## config.mk

```make
export PLATFORM = ihp-sg13g2
export DESIGN_NAME = ex_stage
export DESIGN_NICKNAME = d
export VERILOG_FILES = /design/src/rtl/ex_pkg.sv /design/src/rtl/ex_stage_iter_divider.sv /design/src/rtl/ex_stage.sv
export SDC_FILE = /design/constraint.sdc
export NUM_CORES = 2
export LEC_CHECK = 0
export ABC_CLOCK_PERIOD_IN_PS = 11540
export BUFFER_PORTS_ARGS = -buffer_cell sg13g2_buf_2
export CORE_MARGIN = 17
export CORE_UTILIZATION = 46
export CTS_CLUSTER_DIAMETER = 150
export CTS_CLUSTER_SIZE = 7
export DETAILED_ROUTE_END_ITERATION = 6
export GPL_TIMING_DRIVEN = 0
export MAX_ROUTING_LAYER = Metal4
export PLACE_DENSITY = 0.72
export SLEW_MARGIN = 20
export SYNTH_ARGS = -nofsm -noshare
export SYNTH_HDL_FRONTEND = slang
export SYNTH_SLANG_ARGS = --single-unit
```

## constraint.sdc

```tcl
create_clock -name clk -period 11.54 [get_ports clk]
set_input_delay 0.577 -clock clk [delete_from_list [all_inputs] [get_ports clk]]
set_output_delay 0.577 -clock clk [all_outputs]
set_load 0.005 [all_outputs]
```

## src/rtl/ex_pkg.sv

```systemverilog
// Shared types for the SimpleRISC execute stage: opcode encoding, FSM states, default widths.
package ex_pkg;

  localparam int XLEN_DEF = 32;
  localparam int PC_W_DEF = 10;

  typedef enum logic [4:0] {
    OP_ADD  = 5'd0,
    OP_SUB  = 5'd1,
    OP_MUL  = 5'd2,
    OP_DIV  = 5'd3,
    OP_MOD  = 5'd4,
    OP_CMP  = 5'd5,
    OP_AND  = 5'd6,
    OP_OR   = 5'd7,
    OP_NOT  = 5'd8,
    OP_MOV  = 5'd9,
    OP_LSL  = 5'd10,
    OP_LSR  = 5'd11,
    OP_ASR  = 5'd12,
    OP_NOP  = 5'd13,
    OP_LD   = 5'd14,
    OP_ST   = 5'd15,
    OP_BEQ  = 5'd16,
    OP_BGT  = 5'd17,
    OP_B    = 5'd18,
    OP_CALL = 5'd19,
    OP_RET  = 5'd20
  } opcode_e;

  typedef enum logic [1:0] {
    IDLE = 2'd0,
    DIV  = 2'd1,
    DONE = 2'd2
  } state_e;

endpackage

```

## src/rtl/ex_stage_iter_divider.sv

```systemverilog
// Signed radix-2 restoring divider: one quotient bit per cycle on operand magnitudes,
// signs and the div-by-zero / MIN_INT÷-1 corner cases applied at the output.
module iter_divider #(
  parameter int XLEN  = 32,
  parameter int ITERS = 32
) (
  input  logic            clk,
  input  logic            rst_n,
  input  logic            start_i,
  input  logic [XLEN-1:0] dividend_i,
  input  logic [XLEN-1:0] divisor_i,
  output logic            busy_o,
  output logic            done_o,
  output logic [XLEN-1:0] quotient_o,
  output logic [XLEN-1:0] remainder_o
);

  localparam int CW = $clog2(ITERS + 1);
  localparam logic [XLEN-1:0] MIN_INT = {1'b1, {(XLEN-1){1'b0}}};

  logic [CW-1:0]   cnt_q, cnt_d;
  logic [XLEN-1:0] rem_q, rem_d;
  logic [XLEN-1:0] quo_q, quo_d;
  logic [XLEN-1:0] dvsr_q, dvsr_d;
  logic [XLEN-1:0] dividend_q, dividend_d;
  logic            neg_q_q, neg_q_d;
  logic            neg_r_q, neg_r_d;
  logic            div0_q, div0_d;
  logic            ovf_q, ovf_d;

  logic [XLEN:0]   shifted;
  logic [XLEN:0]   trial;

  always_comb begin
    cnt_d      = cnt_q;
    rem_d      = rem_q;
    quo_d      = quo_q;
    dvsr_d     = dvsr_q;
    dividend_d = dividend_q;
    neg_q_d    = neg_q_q;
    neg_r_d    = neg_r_q;
    div0_d     = div0_q;
    ovf_d      = ovf_q;
    shifted    = {rem_q, quo_q[XLEN-1]};
    trial      = shifted - {1'b0, dvsr_q};
    if (start_i) begin
      cnt_d      = CW'(ITERS);
      rem_d      = '0;
      quo_d      = dividend_i[XLEN-1] ? -dividend_i : dividend_i;
      dvsr_d     = divisor_i[XLEN-1] ? -divisor_i : divisor_i;
      dividend_d = dividend_i;
      neg_q_d    = dividend_i[XLEN-1] ^ divisor_i[XLEN-1];
      neg_r_d    = dividend_i[XLEN-1];
      div0_d     = (divisor_i == '0);
      ovf_d      = (dividend_i == MIN_INT) && (divisor_i == '1);
    end else if (cnt_q != '0) begin
      // Restore by keeping the shifted value when the trial subtraction borrows.
      if (!trial[XLEN]) begin
        rem_d = trial[XLEN-1:0];
        quo_d = {quo_q[XLEN-2:0], 1'b1};
      end else begin
        rem_d = shifted[XLEN-1:0];
        quo_d = {quo_q[XLEN-2:0], 1'b0};
      end
      cnt_d = cnt_q - CW'(1);
    end
  end

  always_ff @(posedge clk) begin
    if (!rst_n) begin
      cnt_q      <= '0;
      rem_q      <= '0;
      quo_q      <= '0;
      dvsr_q     <= '0;
      dividend_q <= '0;
      neg_q_q    <= 1'b0;
      neg_r_q    <= 1'b0;
      div0_q     <= 1'b0;
      ovf_q      <= 1'b0;
    end else begin
      cnt_q      <= cnt_d;
      rem_q      <= rem_d;
      quo_q      <= quo_d;
      dvsr_q     <= dvsr_d;
      dividend_q <= dividend_d;
      neg_q_q    <= neg_q_d;
      neg_r_q    <= neg_r_d;
      div0_q     <= div0_d;
      ovf_q      <= ovf_d;
    end
  end

  assign busy_o = (cnt_q != '0);
  // High during the final iteration: results are valid after the coming edge.
  assign done_o = (cnt_q == CW'(1));

  always_comb begin
    if (div0_q) begin
      quotient_o  = '1;
      remainder_o = dividend_q;
    end else if (ovf_q) begin
      quotient_o  = MIN_INT;
      remainder_o = '0;
    end else begin
      quotient_o  = neg_q_q ? -quo_q : quo_q;
      remainder_o = neg_r_q ? -rem_q : rem_q;
    end
  end

endmodule

```

## src/rtl/ex_stage.sv

```systemverilog
// SimpleRISC execute stage: ALU, E/GT flags, branch resolution, iterative div/mod.
// Define ITER_MUL_EN to run mul through the iterative path (shift-add) instead of single-cycle.
//
// state | meaning
// IDLE  | single-cycle ops issue here; div/mod captured and divider started
// DIV   | one iteration per cycle, upstream stalled
// DONE  | iterative result registered toward EX/MA, then back to IDLE
module ex_stage
  import ex_pkg::*;
#(
  parameter int XLEN       = XLEN_DEF,
  parameter int PC_W       = PC_W_DEF,
  parameter int DIV_CYCLES = 32
) (
  input  logic            clk,
  input  logic            rst_n,
  input  logic            in_valid,
  input  logic [PC_W-1:0] in_pc,
  input  logic [XLEN-1:0] in_branch_target,
  input  logic [XLEN-1:0] in_op_a,
  input  logic [XLEN-1:0] in_op_b,
  input  logic [XLEN-1:0] in_op2,
  input  logic [XLEN-1:0] in_ir,
  output logic            stall,
  output logic            out_valid,
  output logic [PC_W-1:0] out_pc,
  output logic [XLEN-1:0] out_alu_result,
  output logic [XLEN-1:0] out_op2,
  output logic [XLEN-1:0] out_ir,
  output logic            is_branch_taken,
  output logic [PC_W-1:0] branch_pc,
  output logic            flag_e,
  output logic            flag_gt
);

  state_e          state_q, state_d;
  logic            out_valid_q, out_valid_d;
  logic [PC_W-1:0] out_pc_q, out_pc_d;
  logic [XLEN-1:0] out_res_q, out_res_d;
  logic [XLEN-1:0] out_op2_q, out_op2_d;
  logic [XLEN-1:0] out_ir_q, out_ir_d;
  logic            br_taken_q, br_taken_d;
  logic [PC_W-1:0] branch_pc_q, branch_pc_d;
  logic            flag_e_q, flag_e_d;
  logic            flag_gt_q, flag_gt_d;
  logic [PC_W-1:0] cap_pc_q, cap_pc_d;
  logic [XLEN-1:0] cap_op2_q, cap_op2_d;
  logic [XLEN-1:0] cap_ir_q, cap_ir_d;
  logic            cap_mod_q, cap_mod_d;

  opcode_e         op;
  logic [XLEN-1:0] alu_res;
  logic            br_take;
  logic [PC_W-1:0] br_target;
  logic [PC_W-1:0] pc_plus4;
  logic            is_cmp, iter_op, is_mod_op, is_mul_op;
  logic            iter_fin;
  logic [XLEN-1:0] done_res;
  logic            div_start, div_busy, div_done;
  logic [XLEN-1:0] div_quo, div_rem;
  logic            unused_target_hi;

`ifdef ITER_MUL_EN
  localparam int MCW = $clog2(DIV_CYCLES + 1);
  logic            cap_mul_q, cap_mul_d;
  logic [XLEN-1:0] mul_a_q, mul_a_d;
  logic [XLEN-1:0] mul_b_q, mul_b_d;
  logic [XLEN-1:0] mul_acc_q, mul_acc_d;
  logic [MCW-1:0]  mul_cnt_q, mul_cnt_d;
`endif

  assign op               = opcode_e'(in_ir[31:27]);
  assign pc_plus4         = in_pc + PC_W'(4);
  assign br_target        = (op == OP_RET) ? in_op_a[PC_W-1:0] : in_branch_target[PC_W-1:0];
  assign unused_target_hi = ^in_branch_target[XLEN-1:PC_W];

  // Flags are registered at the cmp's own edge, so a branch one cycle later sees them directly.
  always_comb begin
    alu_res   = '0;
    br_take   = 1'b0;
    is_cmp    = 1'b0;
    iter_op   = 1'b0;
    is_mod_op = 1'b0;
    is_mul_op = 1'b0;
    case (op)
      OP_ADD:  alu_res = in_op_a + in_op_b;
      OP_SUB:  alu_res = in_op_a - in_op_b;
`ifdef ITER_MUL_EN
      OP_MUL: begin
        iter_op   = 1'b1;
        is_mul_op = 1'b1;
      end
`else
      OP_MUL:  alu_res = in_op_a * in_op_b;
`endif
      OP_DIV:  iter_op = 1'b1;
      OP_MOD: begin
        iter_op   = 1'b1;
        is_mod_op = 1'b1;
      end
      OP_CMP:  is_cmp = 1'b1;
      OP_AND:  alu_res = in_op_a & in_op_b;
      OP_OR:   alu_res = in_op_a | in_op_b;
      OP_NOT:  alu_res = ~in_op_b;
      OP_MOV:  alu_res = in_op_b;
      OP_LSL:  alu_res = in_op_a << in_op_b[4:0];
      OP_LSR:  alu_res = in_op_a >> in_op_b[4:0];
      OP_ASR:  alu_res = $signed(in_op_a) >>> in_op_b[4:0];
      OP_LD:   alu_res = in_op_a + in_op_b;
      OP_ST:   alu_res = in_op_a + in_op_b;
      OP_BEQ:  br_take = flag_e_q;
      OP_BGT:  br_take = flag_gt_q;
      OP_B:    br_take = 1'b1;
      OP_CALL: begin
        br_take = 1'b1;
        alu_res = {{(XLEN-PC_W){1'b0}}, pc_plus4};
      end
      OP_RET:  br_take = 1'b1;
      default: ;
    endcase
  end

  always_comb begin
    iter_fin = div_done || !div_busy;
    done_res = cap_mod_q ? div_rem : div_quo;
`ifdef ITER_MUL_EN
    if (cap_mul_q) begin
      iter_fin = (mul_cnt_q == MCW'(1));
      done_res = mul_acc_q;
    end
`endif
  end

  always_comb begin
    state_d     = state_q;
    out_valid_d = 1'b0;
    br_taken_d  = 1'b0;
    out_pc_d    = out_pc_q;
    out_res_d   = out_res_q;
    out_op2_d   = out_op2_q;
    out_ir_d    = out_ir_q;
    branch_pc_d = branch_pc_q;
    flag_e_d    = flag_e_q;
    flag_gt_d   = flag_gt_q;
    cap_pc_d    = cap_pc_q;
    cap_op2_d   = cap_op2_q;
    cap_ir_d    = cap_ir_q;
    cap_mod_d   = cap_mod_q;
    div_start   = 1'b0;
`ifdef ITER_MUL_EN
    cap_mul_d   = cap_mul_q;
    mul_a_d     = mul_a_q;
    mul_b_d     = mul_b_q;
    mul_acc_d   = mul_acc_q;
    mul_cnt_d   = mul_cnt_q;
`endif
    case (state_q)
      IDLE: begin
        if (in_valid && iter_op) begin
          state_d   = DIV;
          cap_pc_d  = in_pc;
          cap_op2_d = in_op2;
          cap_ir_d  = in_ir;
          cap_mod_d = is_mod_op;
          div_start = !is_mul_op;
`ifdef ITER_MUL_EN
          cap_mul_d = is_mul_op;
          mul_a_d   = in_op_a;
          mul_b_d   = in_op_b;
          mul_acc_d = '0;
          mul_cnt_d = MCW'(DIV_CYCLES);
`endif
        end else if (in_valid) begin
          out_valid_d = 1'b1;
          out_pc_d    = in_pc;
          out_res_d   = alu_res;
          out_op2_d   = in_op2;
          out_ir_d    = in_ir;
          br_taken_d  = br_take;
          branch_pc_d = br_target;
          if (is_cmp) begin
            flag_e_d  = (in_op_a == in_op_b);
            flag_gt_d = ($signed(in_op_a) > $signed(in_op_b));
          end
        end
      end
      DIV: begin
`ifdef ITER_MUL_EN
        if (cap_mul_q) begin
          if (mul_b_q[0]) mul_acc_d = mul_acc_q + mul_a_q;
          mul_a_d   = mul_a_q << 1;
          mul_b_d   = mul_b_q >> 1;
          mul_cnt_d = mul_cnt_q - MCW'(1);
        end
`endif
        if (iter_fin) state_d = DONE;
      end
      DONE: begin
        state_d     = IDLE;
        out_valid_d = 1'b1;
        out_pc_d    = cap_pc_q;
        out_res_d   = done_res;
        out_op2_d   = cap_op2_q;
        out_ir_d    = cap_ir_q;
      end
      default: state_d = IDLE;
    endcase
  end

  always_ff @(posedge clk) begin
    if (!rst_n) begin
      state_q     <= IDLE;
      out_valid_q <= 1'b0;
      out_pc_q    <= '0;
      out_res_q   <= '0;
      out_op2_q   <= '0;
      out_ir_q    <= '0;
      br_taken_q  <= 1'b0;
      branch_pc_q <= '0;
      flag_e_q    <= 1'b0;
      flag_gt_q   <= 1'b0;
      cap_pc_q    <= '0;
      cap_op2_q   <= '0;
      cap_ir_q    <= '0;
      cap_mod_q   <= 1'b0;
`ifdef ITER_MUL_EN
      cap_mul_q   <= 1'b0;
      mul_a_q     <= '0;
      mul_b_q     <= '0;
      mul_acc_q   <= '0;
      mul_cnt_q   <= '0;
`endif
    end else begin
      state_q     <= state_d;
      out_valid_q <= out_valid_d;
      out_pc_q    <= out_pc_d;
      out_res_q   <= out_res_d;
      out_op2_q   <= out_op2_d;
      out_ir_q    <= out_ir_d;
      br_taken_q  <= br_taken_d;
      branch_pc_q <= branch_pc_d;
      flag_e_q    <= flag_e_d;
      flag_gt_q   <= flag_gt_d;
      cap_pc_q    <= cap_pc_d;
      cap_op2_q   <= cap_op2_d;
      cap_ir_q    <= cap_ir_d;
      cap_mod_q   <= cap_mod_d;
`ifdef ITER_MUL_EN
      cap_mul_q   <= cap_mul_d;
      mul_a_q     <= mul_a_d;
      mul_b_q     <= mul_b_d;
      mul_acc_q   <= mul_acc_d;
      mul_cnt_q   <= mul_cnt_d;
`endif
    end
  end

  iter_divider #(
    .XLEN  (XLEN),
    .ITERS (DIV_CYCLES)
  ) u_div (
    .clk         (clk),
    .rst_n       (rst_n),
    .start_i     (div_start),
    .dividend_i  (in_op_a),
    .divisor_i   (in_op_b),
    .busy_o      (div_busy),
    .done_o      (div_done),
    .quotient_o  (div_quo),
    .remainder_o (div_rem)
  );

  assign stall           = (state_q != IDLE);
  assign out_valid       = out_valid_q;
  assign out_pc          = out_pc_q;
  assign out_alu_result  = out_res_q;
  assign out_op2         = out_op2_q;
  assign out_ir          = out_ir_q;
  assign is_branch_taken = br_taken_q;
  assign branch_pc       = branch_pc_q;
  assign flag_e          = flag_e_q;
  assign flag_gt         = flag_gt_q;

endmodule

```

==> flow_summary.ini <==
[run_status]
status = finished with violations
violations = design-rule violations

[die]
fp.dieW_um = 465.7
core_um2 = 184100
design.die.area_um2 = 216900
taps = 0
die_h_um = 465.7
pin_count = 294
row_count = 113
start_util_pct = 46.57

[timing]
fin_skew_ps = 23.96
period_share_pct = 61.66
setup_tns_ps = 0
timing.hold.ws_ps = 288.7
period_minus_slack_ps = 7115
maxSlewViolCount = 0
relSlewSlack_pct = 72.72
drv_fanout = 0
setup_viol = 0
rsz0062_at_grt = no
max_freq_mhz = 140.5
tightest_slew_ps = 684.0
hold_violations = 0

[critical_path]
r2r_end = u_div.quo_q[0]
end_kind = flop
crit_path_max_fanout = 8
critPathCapture = out_alu_result[31]
worstSetupStartpoint = in_op_a[2]
critPathRequiredTime_ps = 11710
arrival_ps = 7280
criticalPathCategory = primary input to flop
critPathMaxStageDelay_ps = 510
r2r_slack_ps = 6450
rr_startpoint = u_div.rem_q[0]
critPathLaunchType = primary input
ff2ff_path_depth = 38
crit_slowest_cell = a221oi_1
critPathMostFrequentCell = buf_1

[synthesis]
yosys_register_bits = 334
yosysSeqAreaShare_pct = 19.09
synth_area_um2 = 85740
avgSynthCellArea_um2 = 11.66
ys_types = 38
syn-instance-count = 7352
yosys_warnings = 1

[cells_and_area]
final_cell_mix = nand2_1, buf_1, xnor2_1, o21ai_1, nor2_1
area_growth_pct = 11.71
final_common_cell = nand2_1
final_net_count = 8558
final_layout_size_suffix_gt1_share_pct = 4.354
fin_util_pct = 52.02
n_antenna_cell = 0
final_area_um2 = 95770

[power]
p_per_area_nw_per_um2 = 117.6
ir_drop_mv = 19.11
p_leak_nw = 5920

[drt]
metal3_length_um = 125200
ant_nets = 0
wirelength_metal2_um = 122400
drt_pass1_iterations = 7
drt_iter0_drc = 6516
avgViaCountPerCell = 6.737
drc_errors = 39
dr_wl_metal4_um = 43100
vias = 56490
drt-total-wl_um = 290700
wl_per_cell_um = 34.67

[clocking]
numCtsBuffers = 57
clk_latency_ps = 320
htree_num_levels = 3
cts.root.buffer_cell = buf_16
clkTransAtPathRegs_ps = 20
clkSinkCount = 334
cts_hold_buf = 0
cts_tree = done
clockBufferDepth = 3
cts_setup_buffers = 0
cts_resized = 0

[worst_hold_path]
hp-class = flop to flop

[grt]
grt_max_degree = 9
grt_remaining_overflow = 0
antenna_found_initial = 1
grt_pass1_vias = 51380
grt_usage_pct = 22.95
grt_first_pass_wirelength_um = 410700

[placement]
dp_hpwl_um = 244700
placedInstanceArea_um2 = 93180
portBuffers = 206
place.gp.congestion = 0.8473

[run]
maxCapViolCount = 0
[power by group]
group          switching [mW]  internal (mW)
Combinational            5.23           3.23
Sequential             0.0239           1.69
Clock                   0.371          0.717
[flip-flops by register name, indices dropped and copies added (netlist names), 2 cells and up]
name              flops
cap_ir_q             32
cap_op2_q            32
out_alu_result       32
out_ir               32
out_op2              32
u_div.dvsr_q         32
u_div.quo_q          32
u_div.rem_q          32
u_div.dividend_q     31
branch_pc            10
cap_pc_q             10
out_pc               10
u_div.cnt_q           6
state_q               2
[cell usage after synthesis (all sizes together)]
| cell type | instances | area (µm²) |
|---|---|---|
| a21o | 98 | 1246 |
| a21oi | 566 | 5151 |
| a221oi | 87 | 1263 |
| a22oi | 96 | 1041 |
| and2 | 476 | 4318 |
| and3 | 17 | 215.9 |
| and4 | 8 | 116.1 |
| buf | 713 | 5870 |
| dfrbpq | 334 | 16360 |
| inv | 179 | 974.3 |
| mux2 | 211 | 3828 |
| mux4 | 7 | 266.7 |
| nand2 | 1169 | 8506 |
| nand2b | 167 | 1515 |
| nand3 | 78 | 707.6 |
| nand3b | 19 | 241.3 |
| nand4 | 62 | 675.0 |
| nor2 | 578 | 4199 |
| nor2b | 186 | 1687 |
| nor3 | 113 | 1047 |
| nor4 | 24 | 272.2 |
| o21ai | 802 | 7276 |
| or2 | 143 | 1297 |
| or3 | 17 | 215.9 |
| or4 | 2 | 29.03 |
| tiehi | 1 | 7.258 |
| xnor2 | 928 | 13470 |
| xor2 | 271 | 3934 |
[worst max-delay path: cells and delay by family]
kind	cells	cell delay (ps)
AOI/OAI and AO/OA	16	2570
xor gates and xnor gates	1	120
buffers and inverters	17	2870
and+or+nand+nor	9	1020
[cell type report]
class                   count  area [µm²]
plain buffers             713        5870
clock buffers              57        2586
clock inverters             1       7.258
fillers                 11220       88340
inverters                 179       974.3
multi-input cells        6125       62520
flip-flops and latches    334       16360
tie cells                 334        2424
repair buffers            641        5026
[cell families (layout without fill, tap and decap cells)]
family | Yosys count | count (layout) | synth area share, %
AOI/OAI and AO/OA | 1649 | 1649 | 18.64
xor gates and xnor gates | 1199 | 1199 | 20.30
muxes | 218 | 218 | 4.777
and+or+nand+nor | 3059 | 3059 | 29.21
buffers and inverters | 892 | 1591 | 7.983
DFF | 334 | 334 | 19.09
other | 1 | 334 | 0.008465
[through the flow]
stage	cells	total power [mW]	setup slack, ps
after floorplan	7685	7.677	6662
after CTS	8384	10.99	4838
after global placement	7891	9.588	5417
final	8384	11.26	4425
after detailed placement	8326	9.890	4519
after global routing	8384	11.89	4265
[routing by layer]
| metal | track usage (%) | part of all wire (%) | vias up |
|---|---|---|---|
| Metal3 | 25.95 | 43 | 4514 |
| Metal2 | 38.52 | 42 | 25960 |
| Metal5 | - | 0 | - |
| Metal1 | - | - | 26010 |
| Metal4 | 3.670 | 15 | 0 |
[worst min path at each step]
stage,endpoint,cells after the start,from
6_report,cap_ir_q[30],1,cap_ir_q[30]
5_1_grt,cap_ir_q[30],1,cap_ir_q[30]
4_1_cts,cap_ir_q[30],1,cap_ir_q[30]
3_5_place_dp,cap_ir_q[31],1,cap_ir_q[31]
3_3_place_gp,cap_ir_q[30],1,cap_ir_q[30]
2_1_floorplan,cap_ir_q[30],1,cap_ir_q[30]
Power figures use the tool's default switching activity.
